The PDK used here is ASAP7 with modified .lib files: the timing, capacitance and power values were changed, while the .lef, .gds and wire RC files are unchanged. All results below are for the modified .lib, and differ from what the original PDK gives.

## src/rtl/fpu_result_collector.sv

```systemverilog
// Captures fpu results over the rdy/ack handshake into a small FIFO, tagging each with its
// IEEE-754 class for writeback. Define FPU_RESULT_STATS_EN to add capture/NaN statistics counters.
module fpu_result_collector #(
    parameter int unsigned WIDTH      = 32,
    parameter int unsigned EXP_WIDTH  = 8,
    parameter int unsigned MANT_WIDTH = 23,
    parameter int unsigned DEPTH      = 4
) (
    input  logic                     clock,
    input  logic                     reset,
    input  logic [WIDTH-1:0]         fpu_result,
    input  logic                     fpu_output_rdy,
    output logic                     fpu_output_ack,
    output logic                     wb_valid,
    input  logic                     wb_ready,
    output logic [WIDTH-1:0]         wb_data,
    output logic [4:0]               wb_class,
    output logic [$clog2(DEPTH):0]   count,
`ifdef FPU_RESULT_STATS_EN
    output logic [15:0]              stat_total,
    output logic [15:0]              stat_nan,
`endif
    output logic                     full
);

    localparam int unsigned PTR_W = $clog2(DEPTH);
    localparam int unsigned CNT_W = PTR_W + 1;

    typedef enum logic {
        IDLE = 1'b0,
        ACK  = 1'b1
    } state_t;

    state_t               state_q, state_d;
    logic                 ack_q, ack_d;
    logic [PTR_W-1:0]     wr_ptr_q, wr_ptr_d;
    logic [PTR_W-1:0]     rd_ptr_q, rd_ptr_d;
    logic [CNT_W-1:0]     count_q, count_d;
    logic                 full_q, full_d;
    logic                 valid_q, valid_d;
    logic                 push;
    logic                 pop;
    logic [4:0]           class_c;

    logic [WIDTH-1:0]     data_q  [DEPTH];
    logic [4:0]           class_q [DEPTH];

    // {sign, nan, inf, zero, denorm}; the four magnitude classes are mutually exclusive
    function automatic logic [4:0] classify(input logic [WIDTH-1:0] r);
        logic [EXP_WIDTH-1:0]  e;
        logic [MANT_WIDTH-1:0] m;
        e = r[WIDTH-2:MANT_WIDTH];
        m = r[MANT_WIDTH-1:0];
        return {r[WIDTH-1], (&e) & (|m), (&e) & ~(|m), ~(|e) & ~(|m), ~(|e) & (|m)};
    endfunction

    assign class_c = classify(fpu_result);
    assign pop     = valid_q & wb_ready;

    // Capture FSM: one write per rdy assertion, gated by the registered full flag
    always_comb begin
        state_d = state_q;
        ack_d   = 1'b0;
        push    = 1'b0;
        unique case (state_q)
            IDLE: begin
                if (fpu_output_rdy && !full_q) begin
                    push    = 1'b1;
                    ack_d   = 1'b1;
                    state_d = ACK;
                end
            end
            ACK: begin
                if (fpu_output_rdy) begin
                    ack_d = 1'b1;
                end else begin
                    state_d = IDLE;
                end
            end
            default: state_d = IDLE;
        endcase
    end

    always_comb begin
        wr_ptr_d = push ? wr_ptr_q + PTR_W'(1) : wr_ptr_q;
        rd_ptr_d = pop  ? rd_ptr_q + PTR_W'(1) : rd_ptr_q;
        unique case ({push, pop})
            2'b10:   count_d = count_q + CNT_W'(1);
            2'b01:   count_d = count_q - CNT_W'(1);
            default: count_d = count_q;
        endcase
        full_d  = (count_d == CNT_W'(DEPTH));
        valid_d = (count_d != '0);
    end

    always_ff @(posedge clock or negedge reset) begin
        if (!reset) begin
            state_q  <= IDLE;
            ack_q    <= 1'b0;
            wr_ptr_q <= '0;
            rd_ptr_q <= '0;
            count_q  <= '0;
            full_q   <= 1'b0;
            valid_q  <= 1'b0;
        end else begin
            state_q  <= state_d;
            ack_q    <= ack_d;
            wr_ptr_q <= wr_ptr_d;
            rd_ptr_q <= rd_ptr_d;
            count_q  <= count_d;
            full_q   <= full_d;
            valid_q  <= valid_d;
        end
    end

    // Storage carries no reset; contents are don't-care while the entry is not valid
    always_ff @(posedge clock) begin
        if (push) begin
            data_q[wr_ptr_q]  <= fpu_result;
            class_q[wr_ptr_q] <= class_c;
        end
    end

`ifdef FPU_RESULT_STATS_EN
    logic [15:0] stat_total_q, stat_total_d;
    logic [15:0] stat_nan_q, stat_nan_d;

    // Saturating counters advance on the capture edge
    always_comb begin
        stat_total_d = stat_total_q;
        stat_nan_d   = stat_nan_q;
        if (push && (stat_total_q != 16'hFFFF)) begin
            stat_total_d = stat_total_q + 16'd1;
        end
        if (push && class_c[3] && (stat_nan_q != 16'hFFFF)) begin
            stat_nan_d = stat_nan_q + 16'd1;
        end
    end

    always_ff @(posedge clock or negedge reset) begin
        if (!reset) begin
            stat_total_q <= '0;
            stat_nan_q   <= '0;
        end else begin
            stat_total_q <= stat_total_d;
            stat_nan_q   <= stat_nan_d;
        end
    end

    assign stat_total = stat_total_q;
    assign stat_nan   = stat_nan_q;
`endif

    assign fpu_output_ack = ack_q;
    assign wb_valid       = valid_q;
    assign wb_data        = data_q[rd_ptr_q];
    assign wb_class       = class_q[rd_ptr_q];
    assign count          = count_q;
    assign full           = full_q;

endmodule

```

## config.mk

```make
export PLATFORM = asap7
export DESIGN_NAME = fpu_result_collector
export DESIGN_NICKNAME = d
export VERILOG_FILES = /design/src/rtl/fpu_result_collector.sv
export SDC_FILE = /design/constraint.sdc
export NUM_CORES = 1
export LEC_CHECK = 0
export BUFFER_PORTS_ARGS = -buffer_cell BUFx2_ASAP7_75t_R
export CAP_MARGIN = 25
export CELL_PAD_IN_SITES_DETAIL_PLACEMENT = 1
export CELL_PAD_IN_SITES_GLOBAL_PLACEMENT = 2
export CORE_MARGIN = 1.5
export CORE_UTILIZATION = 40
export CORNER = TC
export CTS_BUF_LIST = BUFx8_ASAP7_75t_R
export CTS_CLUSTER_DIAMETER = 15
export DETAILED_ROUTE_END_ITERATION = 12
export GPL_TIMING_DRIVEN = 0
export PLACE_DENSITY_LB_ADDON = 0.1
export SLEW_MARGIN = 20
export SYNTH_ARGS = -nofsm -noshare
export SYNTH_HDL_FRONTEND = slang
export SYNTH_SLANG_ARGS = --single-unit
export TC_NLDM_LIB_FILES = /design/modified/asap7sc7p5t_AO_RVT_TT_nldm_211120.lib /design/modified/asap7sc7p5t_INVBUF_RVT_TT_nldm_220122.lib /design/modified/asap7sc7p5t_OA_RVT_TT_nldm_211120.lib /design/modified/asap7sc7p5t_SIMPLE_RVT_TT_nldm_211120.lib /design/modified/asap7sc7p5t_SEQ_RVT_TT_nldm_220123.lib
export TNS_END_PERCENT = 5
```

## constraint.sdc

```tcl
# times in ps, capacitances in fF
create_clock -name clock -period 470 [get_ports clock]
set_input_delay 47 -clock clock [delete_from_list [all_inputs] [get_ports clock]]
set_output_delay 47 -clock clock [all_outputs]
set_load 2 [all_outputs]
```

## asap7_excerpts/config.mk

```make
# Some lines of asap7/config.mk
# The design's config.mk overrides what is set with ?=.
export DONT_USE_CELLS          = *x1p*_ASAP7* *xp*_ASAP7*
export DONT_USE_CELLS          += SDF* ICG*
export IO_PLACER_H             ?= M4
export IO_PLACER_V             ?= M5
export MIN_ROUTING_LAYER       ?= M2
export MIN_CLK_ROUTING_LAYER   ?= M4
export MAX_ROUTING_LAYER       ?= M7
```

## asap7_excerpts/tech.lef

```lef
# Some lines of asap7/lef/asap7_tech_1x_201209.lef
LAYER M2
  TYPE ROUTING ;
  DIRECTION HORIZONTAL ;
  WIDTH 0.018 ;
  PITCH 0.045 0.036 ;
END M2
LAYER M3
  TYPE ROUTING ;
  DIRECTION VERTICAL ;
  PITCH 0.036 ;
  WIDTH 0.018 ;
END M3
LAYER M4
  TYPE ROUTING ;
  DIRECTION HORIZONTAL ;
  PITCH 0.048 ;
  WIDTH 0.024 ;
END M4
LAYER M5
  TYPE ROUTING ;
  DIRECTION VERTICAL ;
  PITCH 0.048 ;
  WIDTH 0.024 ;
END M5
LAYER M6
  TYPE ROUTING ;
  DIRECTION HORIZONTAL ;
  PITCH 0.064 ;
  WIDTH 0.032 ;
END M6
LAYER M7
  TYPE ROUTING ;
  DIRECTION VERTICAL ;
  PITCH 0.064 ;
  WIDTH 0.032 ;
  TYPE ROUTING ;
  DIRECTION VERTICAL ;
END M7
# Some lines of asap7/lef/asap7sc7p5t_28_R_1x_220121a.lef
SITE asap7sc7p5t
  CLASS CORE ;
  SIZE 0.054 BY 0.270 ;
END asap7sc7p5t
```

## asap7_excerpts/setRC.tcl

```tcl
# Some lines of asap7/setRC.tcl
# Resistance in kohm and capacitance in fF, per um of wire. Final timing uses extracted values instead.
set_layer_rc -layer M2 -resistance 4.62311E-02 -capacitance 1.84542E-01
set_layer_rc -layer M3 -resistance 3.63251E-02 -capacitance 1.53955E-01
set_layer_rc -layer M4 -resistance 2.03083E-02 -capacitance 1.89434E-01
set_layer_rc -layer M5 -resistance 1.93005E-02 -capacitance 1.71593E-01
set_layer_rc -layer M6 -resistance 1.18619E-02 -capacitance 1.76146E-01
set_layer_rc -layer M7 -resistance 1.25311E-02 -capacitance 1.47030E-01
set_wire_rc -signal -resistance 3.23151E-02 -capacitance 1.73323E-01
set_wire_rc -clock -resistance 5.13971E-02 -capacitance 1.44549E-01
```

## asap7_excerpts/modified/cells.lib

```liberty
/* Modified .lib (not the original ASAP7 values) */
/* Excerpt of the modified library that the flow read. Cells: for some kinds of gate, the type with
   the most instances after synthesis of run 1. It also covers part of the worst setup path after
   synthesis of run 1. Delay tables are given for some arcs of that path, cut to the rows and
   columns near its slews and loads. Where several tables fit an arc's edges, the slowest sets its
   delay; tables that set no delay on this path are left out. Further tables are examples, with
   their first few index points only. Units and nominal conditions, the same in each file, are given
   once. Other cells, attributes and tables are omitted. */
/* /design/modified/asap7sc7p5t_AO_RVT_TT_nldm_211120.lib (modified) */
library (asap7sc7p5t_AO_RVT_TT_nldm_211120) {
  delay_model : table_lookup;
  capacitive_load_unit (1,ff);
  leakage_power_unit : "1pW";
  time_unit : "1ps";
  voltage_unit : "1V";
  input_threshold_pct_fall : 50;
  input_threshold_pct_rise : 50;
  nom_voltage : 0.7;
  output_threshold_pct_fall : 50;
  output_threshold_pct_rise : 50;
  slew_lower_threshold_pct_fall : 10;
  slew_lower_threshold_pct_rise : 10;
  slew_upper_threshold_pct_fall : 90;
  slew_upper_threshold_pct_rise : 90;
  lu_table_template (delay_template_7x7_x1) {
    variable_1 : input_net_transition;
    variable_2 : total_output_net_capacitance;
  }
  power_lut_template (power_template_7x7_x1) {
    variable_1 : input_transition_time;
    variable_2 : total_output_net_capacitance;
  }
  cell (AO21x1_ASAP7_75t_R) {
    area : 0.08748;
    leakage_power () {
      value : 158.946;
    }
    pin (Y) {
      direction : output;
      function : "(A1 * A2) + (B)";
      internal_power () {
        related_pin : "B";
        when : "(!A1 * !A2)";
        rise_power (power_template_7x7_x1) {
          index_1 ("5, 10, 20");
          index_2 ("0.72, 1.44");
          values ( \
            "0.075804, 0.0788445", \
            "0.072684, 0.0755528", \
            "0.069627, 0.0720448" \
          );
        }
      }
    }
    pin (A1) {
      direction : input;
      capacitance : 0.583826;
    }
    pin (A2) {
      direction : input;
      capacitance : 0.598521;
    }
    pin (B) {
      direction : input;
      capacitance : 0.599274;
    }
  }
  cell (AO31x2_ASAP7_75t_R) {
    area : 0.23328;
    pin (Y) {
      direction : output;
      function : "(A1 * A2 * A3) + (B)";
      timing () {
        related_pin : "B";
        timing_sense : positive_unate;
        timing_type : combinational;
        when : "(A1 * A2 * !A3)";
        cell_rise (delay_template_7x7_x1) {
          index_1 ("20, 40, 80");
          index_2 ("1.44, 2.88");
          values ( \
            "26.2797, 30.0402", \
            "32.2199, 36.0373", \
            "41.0645, 45.1599" \
          );
        }
      }
    }
    pin (A1) {
      direction : input;
      capacitance : 1.16294;
    }
    pin (A2) {
      direction : input;
      capacitance : 1.08249;
    }
    pin (A3) {
      direction : input;
      capacitance : 1.07168;
    }
    pin (B) {
      direction : input;
      capacitance : 0.957364;
    }
  }
}
/* /design/modified/asap7sc7p5t_INVBUF_RVT_TT_nldm_220122.lib (modified) */
library (asap7sc7p5t_INVBUF_RVT_TT_nldm_211120) {
  lu_table_template (delay_template_7x7_x1) {
    variable_1 : input_net_transition;
    variable_2 : total_output_net_capacitance;
  }
  cell (BUFx2_ASAP7_75t_R) {
    area : 0.0729;
    leakage_power () {
      value : 282.402;
    }
    pin (Y) {
      direction : output;
      function : "A";
    }
    pin (A) {
      direction : input;
      capacitance : 0.657163;
    }
  }
  cell (BUFx3_ASAP7_75t_R) {
    area : 0.08748;
    pin (Y) {
      direction : output;
      function : "A";
      timing () {
        related_pin : "A";
        timing_sense : positive_unate;
        timing_type : combinational;
        cell_fall (delay_template_7x7_x1) {
          index_1 ("10, 20, 40, 80");
          index_2 ("5.76, 11.52, 23.04");
          values ( \
            "28.9451, 36.8855, 51.9954", \
            "33.2876, 41.0266, 56.1225", \
            "40.9573, 48.9272, 63.8809", \
            "51.6378, 59.8803, 74.9807" \
          );
        }
      }
    }
    pin (A) {
      direction : input;
      capacitance : 0.774396;
    }
  }
  cell (INVx1_ASAP7_75t_R) {
    area : 0.04374;
    leakage_power () {
      value : 68.0412;
    }
    pin (Y) {
      direction : output;
      function : "!A";
      timing () {
        related_pin : "A";
        timing_sense : negative_unate;
        timing_type : combinational;
        cell_rise (delay_template_7x7_x1) {
          index_1 ("5, 10, 20");
          index_2 ("0.72, 1.44, 2.88");
          values ( \
            "6.63086, 9.4476, 14.9525", \
            "8.35139, 11.1513, 16.6204", \
            "11.1295, 14.6579, 20.318" \
          );
        }
      }
    }
    pin (A) {
      direction : input;
      capacitance : 0.694319;
    }
  }
}
/* /design/modified/asap7sc7p5t_OA_RVT_TT_nldm_211120.lib (modified) */
library (asap7sc7p5t_OA_RVT_TT_nldm_211120) {
  lu_table_template (delay_template_7x7_x1) {
    variable_1 : input_net_transition;
    variable_2 : total_output_net_capacitance;
  }
  cell (OA211x2_ASAP7_75t_R) {
    area : 0.11664;
    leakage_power () {
      value : 191.72;
    }
    pin (Y) {
      direction : output;
      function : "(A1 * B * C) + (A2 * B * C)";
      timing () {
        related_pin : "A1";
        timing_sense : positive_unate;
        timing_type : combinational;
        cell_rise (delay_template_7x7_x1) {
          index_1 ("5, 10, 20");
          index_2 ("1.44, 2.88, 5.76");
          values ( \
            "29.1751, 33.8182, 41.5703", \
            "30.7377, 35.3866, 43.1295", \
            "34.1702, 38.8023, 46.5223" \
          );
        }
      }
    }
    pin (A1) {
      direction : input;
      capacitance : 0.473449;
    }
    pin (A2) {
      direction : input;
      capacitance : 0.501401;
    }
    pin (B) {
      direction : input;
      capacitance : 0.381998;
    }
    pin (C) {
      direction : input;
      capacitance : 0.39232;
    }
  }
}
/* /design/modified/asap7sc7p5t_SIMPLE_RVT_TT_nldm_211120.lib (modified) */
library (asap7sc7p5t_SIMPLE_RVT_TT_nldm_211120) {
  lu_table_template (delay_template_7x7_x1) {
    variable_1 : input_net_transition;
    variable_2 : total_output_net_capacitance;
  }
  power_lut_template (power_template_7x7_x1) {
    variable_1 : input_transition_time;
    variable_2 : total_output_net_capacitance;
  }
  cell (AND3x1_ASAP7_75t_R) {
    area : 0.08748;
    leakage_power () {
      value : 105.798;
    }
    pin (Y) {
      direction : output;
      function : "(A * B * C)";
      timing () {
        related_pin : "C";
        timing_sense : positive_unate;
        timing_type : combinational;
        cell_fall (delay_template_7x7_x1) {
          index_1 ("10, 20, 40");
          index_2 ("0.72, 1.44, 2.88");
          values ( \
            "30.537, 35.3548, 44.1752", \
            "36.6809, 41.4845, 50.3257", \
            "46.4999, 51.5069, 60.5738" \
          );
        }
      }
    }
    pin (A) {
      direction : input;
      capacitance : 0.778477;
    }
    pin (B) {
      direction : input;
      capacitance : 0.72998;
    }
    pin (C) {
      direction : input;
      capacitance : 0.729023;
    }
  }
  cell (NAND2x1_ASAP7_75t_R) {
    area : 0.08748;
    leakage_power () {
      value : 90.3231;
    }
    pin (Y) {
      direction : output;
      function : "(!A) + (!B)";
      timing () {
        related_pin : "A";
        timing_sense : negative_unate;
        timing_type : combinational;
        cell_rise (delay_template_7x7_x1) {
          index_1 ("5, 10");
          index_2 ("0.72, 1.44, 2.88");
          values ( \
            "12.245, 15.7427, 22.5649", \
            "14.2691, 17.8817, 24.6811" \
          );
        }
      }
    }
    pin (A) {
      direction : input;
      capacitance : 1.26743;
    }
    pin (B) {
      direction : input;
      capacitance : 1.26762;
    }
  }
  cell (NOR2x1_ASAP7_75t_R) {
    area : 0.08748;
    leakage_power () {
      value : 81.2422;
    }
    pin (Y) {
      direction : output;
      function : "(!A * !B)";
      timing () {
        related_pin : "B";
        timing_sense : negative_unate;
        timing_type : combinational;
        cell_rise (delay_template_7x7_x1) {
          index_1 ("20, 40");
          index_2 ("0.72, 1.44");
          values ( \
            "17.0663, 21.997", \
            "21.7891, 28.3753" \
          );
        }
      }
      internal_power () {
        related_pin : "B";
        rise_power (power_template_7x7_x1) {
          index_1 ("5, 10, 20");
          index_2 ("0.72, 1.44");
          values ( \
            "0.212115, 0.216272", \
            "0.205391, 0.211787", \
            "0.200773, 0.204182" \
          );
        }
      }
    }
    pin (A) {
      direction : input;
      capacitance : 0.971319;
    }
    pin (B) {
      direction : input;
      capacitance : 0.986665;
    }
  }
  cell (OR4x1_ASAP7_75t_R) {
    area : 0.10206;
    leakage_power () {
      value : 113.698;
    }
    pin (Y) {
      direction : output;
      function : "(A) + (B) + (C) + (D)";
      timing () {
        related_pin : "A";
        timing_sense : positive_unate;
        timing_type : combinational;
        cell_rise (delay_template_7x7_x1) {
          index_1 ("5, 10");
          index_2 ("0.72, 1.44");
          values ( \
            "19.5699, 24.0152", \
            "22.0275, 26.4518" \
          );
        }
      }
    }
    pin (A) {
      direction : input;
      capacitance : 0.822721;
    }
    pin (B) {
      direction : input;
      capacitance : 0.76156;
    }
    pin (C) {
      direction : input;
      capacitance : 0.755932;
    }
    pin (D) {
      direction : input;
      capacitance : 0.78278;
    }
  }
  cell (TIEHIx1_ASAP7_75t_R) {
    area : 0.04374;
    leakage_power () {
      value : 1.44677;
    }
    pin (H) {
      direction : output;
      function : "1";
    }
  }
  cell (XNOR2x2_ASAP7_75t_R) {
    area : 0.16038;
    leakage_power () {
      value : 416.305;
    }
    pin (Y) {
      direction : output;
      function : "(A * B) + (!A * !B)";
      timing () {
        related_pin : "A";
        timing_sense : positive_unate;
        timing_type : combinational;
        when : "B";
        cell_rise (delay_template_7x7_x1) {
          index_1 ("5, 10");
          index_2 ("1.44, 2.88, 5.76");
          values ( \
            "39.1022, 45.7012, 57.0339", \
            "41.1639, 47.7621, 59.097" \
          );
        }
      }
    }
    pin (A) {
      direction : input;
      capacitance : 1.30336;
    }
    pin (B) {
      direction : input;
      capacitance : 1.26007;
    }
  }
}
/* /design/modified/asap7sc7p5t_SEQ_RVT_TT_nldm_220123.lib (modified) */
library (asap7sc7p5t_SEQ_RVT_TT_nldm_220123) {
  lu_table_template (delay_template_7x7) {
    variable_1 : input_net_transition;
    variable_2 : total_output_net_capacitance;
  }
  power_lut_template (passive_power_template_7x1) {
    variable_1 : input_transition_time;
  }
  cell (DFFASRHQNx1_ASAP7_75t_R) {
    area : 0.37908;
    pin (QN) {
      direction : output;
      function : "IQN";
      timing () {
        related_pin : "CLK";
        timing_sense : non_unate;
        timing_type : rising_edge;
        cell_fall (delay_template_7x7) {
          index_1 ("5, 10");
          index_2 ("2.88, 5.76");
          values ( \
            "100.824, 120.968", \
            "103.418, 123.562" \
          );
        }
      }
    }
    pin (CLK) {
      direction : input;
      capacitance : 0.486044;
    }
    pin (D) {
      direction : input;
      capacitance : 0.589763;
    }
    pin (RESETN) {
      direction : input;
      capacitance : 0.776779;
    }
    pin (SETN) {
      direction : input;
      capacitance : 1.13342;
    }
    ff (IQN,IQNN) {
      clear : "!SETN";
      clocked_on : "CLK";
      next_state : "!D";
      preset : "!RESETN";
    }
  }
  cell (DFFHQNx1_ASAP7_75t_R) {
    area : 0.2916;
    leakage_power () {
      value : 323.929;
    }
    pin (QN) {
      direction : output;
      function : "IQN";
    }
    pin (CLK) {
      direction : input;
      capacitance : 0.498473;
      internal_power () {
        when : "(!D * !QN)";
        fall_power (passive_power_template_7x1) {
          index_1 ("5, 10, 20");
          values ( \
            "0.56236, 0.558997, 0.553216" \
          );
        }
      }
    }
    pin (D) {
      direction : input;
      capacitance : 0.586763;
    }
    ff (IQN,IQNN) {
      clocked_on : "CLK";
      next_state : "!D";
    }
  }
}
```

# results with the modified .lib
## Word-level counts from Yosys, hierarchy flattened

Memories as Yosys holds them, arrays and structs flattened.
Index checks and enable logic that the tools add are counted.

| storage, ports and cells | value |
|---|---|
| output and inout port bits | 43 |
| input bits | 36 |
| memory bits (writable) | 148 |
| register bits | 10 |
| word-level logic and storage cells | 36 |
| memories kept | 2 |

| cells by class | value |
|---|---|
| equality and inequality tests | 3 |
| add/subtract/negate cells | 4 |
| muxes and demuxes | 7 |
| reduce and logical (&&, ||, !) cells | 6 |
| bitwise logic cells | 8 |

Memories:

| memory | depth | width | read ports | clocked after Yosys merged registers in | write ports | RTL line | text |
|---|---|---|---|---|---|---|---|
| data_q | 4 | 32 | 1 | 0 | 1 | 45 | `logic [WIDTH-1:0] data_q [DEPTH];` |
| class_q | 4 | 5 | 1 | 0 | 1 | 46 | `logic [4:0] class_q [DEPTH];` |

Operators with widths:

| kind | count |
|---|---|
| $reduce_or A23 Y1 | 1 |
| $reduce_and A8 Y1 | 1 |
| $reduce_or A8 Y1 | 1 |
| $pmux W3 S2 | 1 |
| $and A1 B1 Y1 | 5 |
| $mux W1 | 5 |
| $add A2 B1 Y2 const B | 2 |
| $add A3 B1 Y3 const B | 1 |
| $eq A3 B3 Y1 const B | 1 |
| $not A1 Y1 | 3 |
| $reduce_bool A3 Y1 | 1 |
| $sub A3 B1 Y3 const B | 1 |
| $eq A2 B1 Y1 const B | 1 |
| $eq A2 B2 Y1 const B | 1 |
| $pmux W1 S2 | 1 |
| $logic_and A1 B1 Y1 | 1 |
| $logic_not A1 Y1 | 1 |

## Depth between registers and ports, before layout

Gate-level depths: netlist of run 1.

| depth | value |
|---|---|
| depth in word-level cells | 7 |
| gate-level depth with buffers | 6 |
| depth with buffers taken out | 4 |

## Worst setup path after synthesis of run 1

No wires, ideal clock.

| path | value |
|---|---|
| path type | flip-flop to flip-flop |
| from | reg full_q (netlist: full) |
| to | mem class_q[0][2] |
| buffers on the path | 2 |
| cell stages (with the launch flop) | 7 |
| arrival time | 360.8 ps |
| clock period less this slack | 390.0 ps |
| setup time | 29.2 ps |
| setup slack | 80.0 ps |
| required time | 440.8 ps |
| cells stage by stage | DFFASRHQNx1 -> AND3x4 -> AND3x1 -> BUFx3 -> BUFx3 -> NOR2x1 -> AO31x2 |

| between the ends | value |
|---|---|
| cells in the longest elaborated chain, start to end | 6 |

Ends and longest elaborated chain:

| what | RTL line | text |
|---|---|---|
| from (decl) | 39 | `logic full_q, full_d;` |
| from (signal assigned) | 111 | `full_q <= full_d;` |
| $logic_not A1 Y1 | 67 | `if (fpu_output_rdy && !full_q) begin` |
| $logic_and A1 B1 Y1 | 67 |  |
| $mux W1 | 67 |  |
| $mux W1 | 65 | `unique case (state_q)` |
| $mux W1 | 118 | `if (push) begin` |
| $mux W1 (not written as such) | 120 | `class_q[wr_ptr_q] <= class_c;` |
| to (decl) | 46 |  |

Every way passes these cells.

## Final worst setup path of run 1

| path | value |
|---|---|
| from | reg rd_ptr_q[1] |
| to | out wb_data[31] |

| between the ends | value |
|---|---|
| cells in the longest elaborated chain, start to end | 1 |

Ends and longest elaborated chain:

| what | RTL line | text |
|---|---|---|
| from (decl) | 37 | `logic [PTR_W-1:0] rd_ptr_q, rd_ptr_d;` |
| from (signal assigned) | 109 | `rd_ptr_q <= rd_ptr_d;` |
| $mem_v2 Z4 W32 | -- |  |
| to (decl) | 16 | `output logic [WIDTH-1:0] wb_data,` |

Every way passes these cells.

## The excerpt's cells in the synthesized netlist of run 1

Cells by type:

| cell | count | area of all instances (um^2) |
|---|---|---|
| AO21x1 | 200 | 17.496 |
| NOR2x1 | 175 | 15.309 |
| DFFHQNx1 | 144 | 41.990 |
| INVx1 | 82 | 3.587 |
| NAND2x1 | 45 | 3.937 |
| OA211x2 | 38 | 4.432 |
| BUFx2 | 37 | 2.697 |
| BUFx3 | 17 | 1.487 |
| DFFASRHQNx1 | 10 | 3.791 |
| AO31x2 | 8 | 1.866 |
| XNOR2x2 | 7 | 1.123 |
| OR4x1 | 7 | 0.714 |
| AND3x1 | 6 | 0.525 |
| TIEHIx1 | 1 | 0.044 |
| other types (14) | 32 | 4.330 |
| all cells | 809 | 103.328 |

## Cell delays on the worst setup path before layout of run 1

No wires, ideal clock.

| launch | value |
|---|---|
| path type | flip-flop to flip-flop |
| launch clock arrival | 0.0 ps |

Arcs:

| cell | arc | transitions | input slew (ps) | load (fF) | cell delay (ps) |
|---|---|---|---|---|---|
| DFFASRHQNx1 | CLK -> QN | rise -> fall | 0.0 | 3.98 | 105.9 |
| AND3x4 | C -> Y | fall -> fall | 67.8 | 5.05 | 92.7 |
| AND3x1 | C -> Y | fall -> fall | 30.3 | 0.77 | 42.1 |
| BUFx3 | A -> Y | fall -> fall | 18.5 | 6.05 | 33.0 |
| BUFx3 | A -> Y | fall -> fall | 21.6 | 9.84 | 39.4 |
| NOR2x1 | B -> Y | fall -> rise | 31.5 | 0.96 | 21.7 |
| AO31x2 | B -> Y | rise -> rise | 26.3 | 0.59 | 25.9 |

| end of the path | value |
|---|---|
| arrival time | 360.8 ps |
| required time | 440.8 ps |
| setup slack | 80.0 ps |

# results with the modified .lib
==> impl_metrics.py, run 1 <==
metrics = {
    "run_status": {
        "status": "finished, final reports clean",
    },
    "layout": {
        "areaGrowthSynthToFinish_pct": 16.3,
        "final_layout_size_suffix_gt1_share_pct": 27.9,
        "fill_cells": 1726,
        "nets": 990,
        "antenna_cells": 0,
    },
    "worst_hold_path": {
        "hold_path.class": "in2reg",
        "hold_start": "fpu_result[31]",
        "holdPathEnd": "data_q[2][31]$_DFFE_PP_",
        "hold-path-cell-count": 3,
    },
    "yosys": {
        "synth_top_area_share_pct": 40.6,
        "yosys-top-cells-area": "DFFHQNx1 (41%), AO21x1 (17%), NOR2x1 (15%), OA211x2 (4.3%), NAND2x1 (3.8%)",
        "synth_cells": 809,
        "yosysTopAreaCell": "DFFHQNx1",
        "syn_avg_cell_area_um2": 0.128,
        "synth_seq_cells": 154,
        "ys_warn_count": 1,
        "netlist_area_um2": 103,
        "ys_types": 28,
        "ys_seq_area_share_pct": 44.3,
        "synth_async_sr_flop_share_pct": 6.49,
        "synth_top_flop_cell": "DFFHQNx1",
    },
    "clock_network": {
        "cts_made_buffers": 17,
        "cts_num_sinks": 154,
        "cts_root_buf": "BUFx8",
        "htree_levels": 4,
        "clkTransAtPathRegs_ps": 22,
        "clk_latency_ps": 84,
        "cts_buffer_depth": 2,
        "cts_tree": "built",
    },
    "global_route": {
        "grt_first_pass_wirelength_um": 3950,
        "grt_use_total_pct": 8.59,
        "busiest_layer": "M2",
        "first_global_vias": 7367,
        "m4_usage_pct": 2.06,
        "use_m2_pct": 19.8,
        "grt_start_max_net_pins": 17,
        "use_m3_pct": 17.8,
        "grt_remaining_overflow": 0,
    },
    "floorplan": {
        "initial_utilization_pct": 40.4,
        "die_area_um2": 364,
        "core_area_um2": 255,
        "ios": 79,
        "die_x_um": 19.1,
        "rows": 59,
        "die_h_um": 19.1,
    },
    "setup_path": {
        "worst-setup-path-type": "reg2out",
        "startpoint": "rd_ptr_q[1]$_DFFE_PN0P_",
        "reg2regPathDepth": 6,
        "crit_fanout": 10,
        "path_cells": "BUFx3 -> BUFx2 -> NOR2x1 -> AO21x1 -> AO21x1 -> BUFx2 -> BUFx2",
        "reg2reg_slack_ps": 47,
        "cp-start-kind": "register",
        "cp.arrival_ps": 407,
        "max_stage_delay_ps": 89,
        "cp_common_cell": "BUFx2",
        "end_kind": "output pin",
        "r2r-end": "class_q[0][2]$_DFFE_PP_",
        "crit_slowest_cell": "DFFASRHQNx1",
        "r2r_start": "full$_DFF_PN0_",
        "required_ps": 423,
    },
    "placement": {
        "place_congestion": 0.546,
        "io_buffers": 78,
        "dp_hpwl_um": 1790,
    },
    "route": {
        "num_vias": 7347,
        "vias_per_cell": 6.77,
        "wl_per_cell_um": 2.35,
        "first_pass_iters": 4,
        "drc": 0,
        "drt-initial-drc-count": 95,
        "ant_nets": 0,
        "wl_um": 2550,
    },
    "power": {
        "switching_share_pct": 38.7,
        "power_leakage_nw": 138,
        "p_switching_mw": 0.867,
        "clkPwrFrac_pct": 13.2,
        "powerDensity_nw_per_um2": 18600,
        "p_seq_share_pct": 39.7,
        "p_int_mw": 1.37,
        "power_frac_comb_pct": 47.1,
        "vdd_drop_max_mv": 4.98,
    },
    "timing": {
        "worst_clock_skew_ps": 6.77,
        "max_slew_margin_pct": 54.7,
        "whs_ps": 3.57,
        "hold_violations": 0,
        "worst_slew_pin_slew_ps": 145,
        "final.setup.tns_ps": 0,
        "rsz0062_at_grt": "false",
        "maxSlewViolCount": 0,
        "post-route-min-period_ps": 454,
        "setup_viol": 0,
        "period_share_pct": 96.5,
        "max_freq_ghz": 2.20,
    },
    "flow_run": {
        "cap_violations": 0,
    },
}
sequential cells by signal, summed over array words and instances (netlist names):
register	cells
wr_ptr_q	2
fpu_output_ack	1
class_q	17
rd_ptr_q	2
full	1
wb_valid	1
data_q	127
count	3
stage by stage:
stage	std cells	util (%)	power, mW	worst slack [ps]	cell area [um^2]
2_1_floorplan	818	-	1.72	80.0	104
3_3_place_gp	1014	44.2	1.94	52.4	113
3_5_place_dp	1014	44.2	1.96	46.7	113
4_1_cts	1082	46.9	2.25	8.04	120
5_1_grt	1085	47.0	2.33	0.369	120
6_report	1085	47.0	2.24	16.4	120
cells in the final DEF (no fill, tap or decap), types with 18 or more instances in the layout:
master / count
NOR2x1: 175
BUFx2: 143
NAND2x1: 45
INVx1: 83
DFFHQNx1: 144
BUFx8: 18
BUFx3: 27
OA211x2: 38
AO21x1: 200
cells by family after synthesis:
kind of cell,count (synthesis),share of synthesized area [%]
compound gates,262,25.0
simple gates,245,21.5
flops,154,44.3
buf+inv,140,8.00
xor+xnor,7,1.09
other cells,1,0.0423
per-layer routing:
metal	routed length, um	up-vias
M7	0	-
M6	0	0
M5	61	0
M4	110	58
M3	1270	262
M2	1110	4093
M1	-	2934
Yosys cell counts, types with 3 or more instances:
library cell    n
AO31x2          8
BUFx3          17
AO22x1          3
OA211x2        38
NAND2x1        45
AND3x1          6
OR4x1           7
OAI22x1         8
OA21x2          5
NOR2x1        175
AO21x1        200
INVx1          82
XNOR2x2         7
BUFx4f          3
BUFx2          37
DFFHQNx1      144
DFFASRHQNx1    10
area by class of cell:
cell class	count	area [um^2]	area share (%)
Multi-Input combinational cell	514	49.2	41.0
Buffer	58	4.84	4.03
Inverter	82	3.59	2.98
Tap cell	118	3.44	2.86
Sequential cell	154	45.8	38.1
Tie cell	10	0.437	0.364
Clock inverter	14	1.17	0.970
Timing Repair Buffer	117	8.56	7.12
Clock buffer	18	3.15	2.62
timing repair:
| item | 4_1_cts | 5_1_grt |
|---|---|---|
| endpoints found under the setup margin | 31 | 23 |
| hold endpoints to repair | 138 | 1 |
| setup buffers | 0 | 2 |
| resized for setup | 8 | 2 |
| hold buffers | 36 | 1 |
power groups by stage:
stage,sequential (mW),clock [mW],combinational [mW]
after CTS,0.890,0.299,1.06
after detailed placement,0.907,0,1.05
final,0.889,0.295,1.06
after global routing,0.903,0.310,1.12
after floorplan,0.893,0,0.825
after global placement,0.903,0,1.04
how the worst max path moves through the flow:
stage                                   end  slack (ps)  cells after the start
global placement    class_q[0][2]$_DFFE_PP_          52                      6
detailed placement  class_q[0][2]$_DFFE_PP_          47                      6
finish                          wb_data[31]          16                      7
global route                    wb_data[31]         0.4                      7
CTS                              wb_data[2]           8                      7
floorplan           class_q[0][2]$_DFFE_PP_          80                      6
worst max-delay path: cells and delay by family, from the launching register on:
family          cells  cell delay (ps)
simple gates        1               27
compound gates      2               48
buf+inv             4              154
flops               1               89
Power figures use the tool's default switching activity.
==> run 2, diff against run 1 <==
--- a/config.mk
+++ b/config.mk
@@ -10,12 +10,10 @@
 export CELL_PAD_IN_SITES_DETAIL_PLACEMENT = 1
 export CELL_PAD_IN_SITES_GLOBAL_PLACEMENT = 2
 export CORE_MARGIN = 1.5
-export CORE_UTILIZATION = 40
+export CORE_UTILIZATION = 39
 export CORNER = TC
-export CTS_BUF_LIST = BUFx8_ASAP7_75t_R
 export CTS_CLUSTER_DIAMETER = 15
 export DETAILED_ROUTE_END_ITERATION = 12
-export GPL_TIMING_DRIVEN = 0
 export PLACE_DENSITY_LB_ADDON = 0.1
 export SLEW_MARGIN = 20
 export SYNTH_ARGS = -nofsm -noshare
# results with the modified .lib
==> run 2 against run 1 <==
The run now ends with setup timing unresolved. Final cell count up 0.46%. Count of clock-buffer cells in the layout is 6 higher. Die area up 2.2%. Hold slack got worse by 0.48 ps. Sequential power up 0.4%. Routed wire length decreased by 9.4%. Utilization increased by 0.61 points. Critical endpoint is now wb_data[23]. Largest power group unchanged. Setup slack worse by 17 ps. Clock skew up 0.45 ps. Critical path depth decreased by 1.
==> impl_metrics.py, run 2 (synthesis results as in run 1) <==
metrics = {
    "flow_run": {
        "cap_violations": 0,
    },
    "timing": {
        "max_freq_ghz": 2.12,
        "maxSlewViolCount": 0,
        "max_slew_margin_pct": 54.5,
        "whs_ps": 3.09,
        "rsz0062_at_grt": "true",
        "worst_slew_pin_slew_ps": 146,
        "worst_clock_skew_ps": 7.22,
        "hold_violations": 0,
        "post-route-worst-setup-slack_ps": -0.942,
        "setup_viol": 1,
        "period_share_pct": 100,
        "post-route-min-period_ps": 471,
    },
    "route": {
        "first_pass_iters": 2,
        "drt-initial-drc-count": 135,
        "num_vias": 7200,
        "drc": 0,
        "wl_per_cell_um": 2.12,
        "wl_um": 2310,
        "ant_nets": 0,
        "vias_per_cell": 6.61,
    },
    "setup_path": {
        "crit_fanout": 45,
        "cp.arrival_ps": 424,
        "required_ps": 423,
        "max_stage_delay_ps": 97,
        "worst-setup-path-type": "reg2out",
        "r2r_start": "full$_DFF_PN0_",
        "r2r-end": "data_q[3][18]$_DFFE_PP_",
        "path_cells": "BUFx6f -> BUFx16f -> NAND2x2 -> OA211x2 -> AO21x1 -> BUFx3",
        "path_delay_family": "flip-flops",
        "crit_slowest_cell": "DFFASRHQNx1",
        "end_kind": "output pin",
        "reg2regPathDepth": 5,
        "critical_path_buf_inv_count": 3,
        "cp-start-kind": "register",
        "worstSetupPathDepth": 6,
        "reg2reg_slack_ps": 41,
    },
    "global_route": {
        "first_global_vias": 7200,
        "grt_use_total_pct": 7.41,
        "grt_first_pass_wirelength_um": 3540,
        "grt_remaining_overflow": 0,
        "grt_start_max_net_pins": 59,
    },
    "clock_network": {
        "cts_num_sinks": 154,
        "clkTransAtPathRegs_ps": 21,
        "cts_root_buf": "BUFx4",
        "cts_made_buffers": 17,
        "clk_latency_ps": 111,
        "htree_levels": 4,
        "cts_buffer_depth": 2,
        "cts_tree": "built",
    },
    "layout": {
        "regMostFlops": "data_q",
        "post-route-util_pct": 47.7,
        "fill_cells": 1720,
        "final_common_cell": "AO21x1",
        "nets": 995,
        "final_layout_size_suffix_gt1_share_pct": 28.8,
        "antenna_cells": 0,
        "final_cell_mix": "AO21x1 (200), NOR2x1 (175), BUFx2 (162)",
        "largest_reg_flops": 127,
        "areaGrowthSynthToFinish_pct": 19.4,
    },
    "worst_hold_path": {
        "holdPathEnd": "data_q[1][7]$_DFFE_PP_",
        "hold-path-cell-count": 4,
        "hold_path.class": "in2reg",
        "hold_start": "fpu_result[7]",
    },
    "floorplan": {
        "die_x_um": 19.3,
        "core_area_um2": 259,
        "die_area_um2": 372,
        "ios": 79,
        "die_h_um": 19.3,
        "rows": 59,
        "initial_utilization_pct": 39.9,
    },
    "placement": {
        "dp_hpwl_um": 1380,
        "place_congestion": 0.505,
        "io_buffers": 78,
    },
    "power": {
        "power_leakage_nw": 148,
        "powerDensity_nw_per_um2": 18600,
        "vdd_drop_max_mv": 5.23,
        "finalPower_mw": 2.30,
    },
    "run_status": {
        "status": "finished, violations left",
        "violations": "setup timing",
    },
}
-- run 2: changes by cell type in the layout (fill, tap and decap cells not counted), moves of 7 or more --
cell    before  now
BUFx3       27    4
BUFx6f       1    8
BUFx8       18    3
BUFx2      143  162
BUFx10       0   20
-- run 2: power breakdown --
group	switching (mW)	internal, mW	leakage [nW]
Sequential	0.162	0.731	49.0
Combinational	0.525	0.529	83.6
Clock	0.165	0.184	15.4
Total	0.852	1.44	148
-- run 2: tightest hold or removal path: cells and delay by family --
family          cells  cell delay [ps]
compound gates      1               21
buf+inv             3               70
-- run 2: stage by stage --
step	setup slack, ps	setup TNS (ps)	instance area (um^2)	cells
2_1_floorplan	80.0	0	104	818
3_3_place_gp	54.5	0	110	969
3_5_place_dp	47.7	0	110	969
4_1_cts	1.54	0	122	1077
5_1_grt	-10.7	-67.8	123	1090
6_report	-0.942	-0.942	123	1090
-- run 2: timing repair --
action | 4_1_cts | 5_1_grt
pin swaps | 0 | 15
gates cloned | 1 | 3
setup buffers | 1 | 1
resized for setup | 4 | 10
endpoints found under the hold margin | 138 | 20
hold buffers | 74 | 9
setup endpoints to repair | 33 | 34
-- run 2: area by class of cell --
type                            count  area (um^2)  area share (%)
Clock buffer                       24         4.71            3.82
Tie cell                           10        0.437           0.354
Sequential cell                   154         45.8            37.1
Multi-Input combinational cell    514         49.4            40.0
Clock inverter                      8        0.627           0.508
Tap cell                          118         3.44            2.79
Timing Repair Buffer              180         15.4            12.5
Inverter                           82         3.60            2.92
-- run 2: worst max path at each step --
stage	from	end	slack [ps]
after detailed placement	full$_DFF_PN0_	data_q[1][17]$_DFFE_PP_	48
after global placement	full$_DFF_PN0_	class_q[3][1]$_DFFE_PP_	54
after global routing	rd_ptr_q[1]$_DFFE_PN0P_	wb_data[23]	-11
after CTS	rd_ptr_q[0]$_DFFE_PN0P_	wb_data[2]	2
after floorplan	full$_DFF_PN0_	class_q[0][2]$_DFFE_PP_	80
final	rd_ptr_q[1]$_DFFE_PN0P_	wb_data[23]	-0.9
-- run 2: layer usage --
layer | GRT usage, % | routed length (um) | up-vias
M2 | 16.5 | 970 | 3983
M3 | 15.3 | 1140 | 214
M7 | 0 | 0 | -
M4 | 2.15 | 127 | 59
M5 | 2.00 | 66 | 0
M6 | 0 | 0 | 0
M1 | - | - | 2944
==> run 3, diff against run 2 <==
--- a/config.mk
+++ b/config.mk
@@ -5,6 +5,7 @@
 export SDC_FILE = /design/constraint.sdc
 export NUM_CORES = 1
 export LEC_CHECK = 0
+export ABC_AREA = 1
 export BUFFER_PORTS_ARGS = -buffer_cell BUFx2_ASAP7_75t_R
 export CAP_MARGIN = 25
 export CELL_PAD_IN_SITES_DETAIL_PLACEMENT = 1
# results with the modified .lib
==> run 3 against run 2 <==
The run now ends clean. Die area decreased by 1.5%. Synthesized cell count decreased by 4.3%. Maximum frequency increased by 6.2%. Cell area decreased by 1.6%. Critical path type unchanged. Largest cell class unchanged. Highest routed layer unchanged.
==> impl_metrics.py, run 3 <==
metrics = {
    "timing": {
        "post-route-worst-setup-slack_ps": 26.4,
        "rsz0062_at_grt": "false",
        "setup_viol": 0,
        "whs_ps": 2.92,
        "period_share_pct": 94.4,
        "max_slew_margin_pct": 57.1,
        "post-route-min-period_ps": 444,
        "maxSlewViolCount": 0,
        "max_freq_ghz": 2.25,
        "hold_violations": 0,
        "final.setup.tns_ps": 0,
        "worst_clock_skew_ps": 8.03,
        "worst_slew_pin_slew_ps": 137,
    },
    "layout": {
        "largest_reg_flops": 127,
        "final_common_cell": "AO21x1",
        "final_cell_mix": "AO21x1 (281), BUFx2 (174), NOR2x1 (156)",
        "regMostFlops": "data_q",
        "final_area_um2": 121,
        "nets": 976,
        "antenna_cells": 0,
        "final_layout_size_suffix_gt1_share_pct": 25.4,
        "post-route-util_pct": 47.3,
        "areaGrowthSynthToFinish_pct": 19.6,
    },
    "floorplan": {
        "die_h_um": 19.1,
        "initial_utilization_pct": 39.6,
        "die_x_um": 19.1,
        "die_area_um2": 366,
        "rows": 59,
        "ios": 79,
        "core_area_um2": 256,
    },
    "setup_path": {
        "path_cells": "BUFx6f -> AO21x1 -> AO21x1 -> NAND2x1 -> BUFx2",
        "cp-start-kind": "register",
        "required_ps": 423,
        "crit_fanout": 38,
        "crit_slowest_cell": "DFFASRHQNx1",
        "cp_common_cell": "AO21x1",
        "max_stage_delay_ps": 114,
        "worst-setup-path-type": "reg2out",
        "end_kind": "output pin",
        "cp.arrival_ps": 397,
    },
    "global_route": {
        "grt_use_total_pct": 7.73,
        "grt_first_pass_wirelength_um": 3670,
        "first_global_vias": 7328,
        "grt_remaining_overflow": 0,
        "grt_start_max_net_pins": 73,
    },
    "clock_network": {
        "cts_tree": "built",
        "cts_buffer_depth": 2,
        "cts_num_sinks": 154,
        "clkTransAtPathRegs_ps": 22,
        "clk_latency_ps": 113,
        "cts_root_buf": "BUFx4",
        "htree_levels": 4,
        "cts_made_buffers": 17,
    },
    "power": {
        "p_switching_mw": 0.887,
        "clkPwrFrac_pct": 17.8,
        "switching_share_pct": 38.0,
        "power_frac_comb_pct": 44.8,
        "vdd_drop_max_mv": 5.68,
        "p_seq_share_pct": 37.4,
        "power_leakage_nw": 145,
        "p_int_mw": 1.45,
        "powerDensity_nw_per_um2": 19200,
    },
    "route": {
        "drt-initial-drc-count": 132,
        "first_pass_iters": 3,
        "wl_per_cell_um": 2.20,
        "drc": 0,
        "num_vias": 7221,
        "wl_um": 2360,
        "vias_per_cell": 6.74,
        "ant_nets": 0,
    },
    "worst_hold_path": {
        "hold_path.class": "in2reg",
    },
    "yosys": {
        "yosys-top-cells-area": "DFFHQNx1 (41%), AO21x1 (24%), NOR2x1 (13%), NAND2x1 (4.3%), DFFASRHQNx1 (3.7%)",
        "yosysTopAreaCell": "DFFHQNx1",
        "netlist_area_um2": 102,
        "ys_warn_count": 1,
        "synth_async_sr_flop_share_pct": 6.49,
        "syn_avg_cell_area_um2": 0.131,
        "yosys-top-cells-count": "AO21x1 (281), NOR2x1 (156), DFFHQNx1 (144), NAND2x1 (50), INVx1 (30)",
        "synth_top_flop_cell": "DFFHQNx1",
        "ys_types": 26,
        "synth.most_common_cell": "AO21x1",
        "synth_seq_cells": 154,
        "synth_top_area_share_pct": 41.4,
        "synth_cells": 774,
        "ys_seq_area_share_pct": 45.1,
    },
    "flow_run": {
        "cap_violations": 0,
    },
    "placement": {
        "dp_hpwl_um": 1370,
        "post-place-ws_ps": 55.3,
        "place_area_um2": 107,
        "io_buffers": 78,
        "place_congestion": 0.521,
    },
    "run_status": {
        "status": "finished, final reports clean",
    },
}
==> run 3: changes by cell type after synthesis, moves of 7 or more <==
cell	before	now
OA211x2	38	0
INVx1	82	30
AO31x2	8	0
XNOR2x2	7	0
OAI22x1	8	0
AOI21x1	0	16
NOR2x1	175	156
BUFx2	37	27
AO21x1	200	281
==> run 3: logic make-up (layout without fill, tap and decap cells) <==
| kind of cell | Yosys count | in the layout | synth area share (%) |
|---|---|---|---|
| flops | 154 | 154 | 45.1 |
| buf+inv | 84 | 254 | 6.98 |
| compound gates | 309 | 309 | 27.6 |
| other cells | 1 | 10 | 0.0431 |
| xor+xnor | 4 | 4 | 0.632 |
| simple gates | 222 | 222 | 19.7 |
==> run 3: what timing repair did <==
action,CTS,global route
setup buffers,2,1
setup endpoints to repair,37,37
hold buffers,87,9
endpoints found under the hold margin,140,22
resized for setup,7,7
cloned,1,1
==> run 3: metal layers <==
layer  vias to the layer above  global-route usage [%]  wire (um)
M1                        2894                       -          -
M2                        4023                    17.1        991
M3                         243                    16.4       1190
M4                          61                    2.30        133
M5                           0                    1.65         47
M6                           0                       0          0
M7                           -                       0          0
==> run 3: critical path: cells and delay by family (launching register included) <==
kind	cells	cell delay, ps
buf+inv	2	90
simple gates	1	20
compound gates	2	53
flops	1	114
==> run 3: worst paths after layout <==
check                                              from                       to  slack, ps  depth (start not counted)
worst min-delay path                     fpu_result[22]  data_q[0][22]$_DFFE_PP_          3                          4
worst max register to register           full$_DFF_PN0_  data_q[2][20]$_DFFE_PP_         29                          7
worst max-delay path            rd_ptr_q[0]$_DFFE_PN0P_              wb_class[4]         26                          5
worst min register to register  class_q[1][0]$_DFFE_PP_  class_q[1][0]$_DFFE_PP_         91                          2
max in group asynchronous                         reset  wr_ptr_q[0]$_DFFE_PN0P_        416                          6
min in group asynchronous                         reset       count[2]$_DFF_PN0_         15                          6
==> run 3: area by class of cell <==
cell class,count,area [um^2]
multi-input cells,535,48.6
flip-flops and latches,154,45.8
fillers,1679,135
clock inverters,6,0.539
repair inverters,1,0.0437
clock buffers,26,6.08
tie cells,10,0.437
well taps,118,3.44
inverters,31,1.44
repair buffers,190,15.0
==> run 3: power by group through the flow <==
| stage | clock, mW | combinational [mW] | sequential (mW) |
|---|---|---|---|
| after CTS | 0.419 | 1.05 | 0.876 |
| after detailed placement | 0 | 1.01 | 0.891 |
| after global routing | 0.430 | 1.11 | 0.886 |
| after global placement | 0 | 0.999 | 0.887 |
| final | 0.415 | 1.04 | 0.873 |
| after floorplan | 0 | 0.838 | 0.877 |
==> run 3: through the flow <==
step,cells,power [mW]
CTS,1060,2.34
floorplan,783,1.71
global placement,938,1.89
finish,1071,2.33
detailed placement,938,1.90
global route,1071,2.43
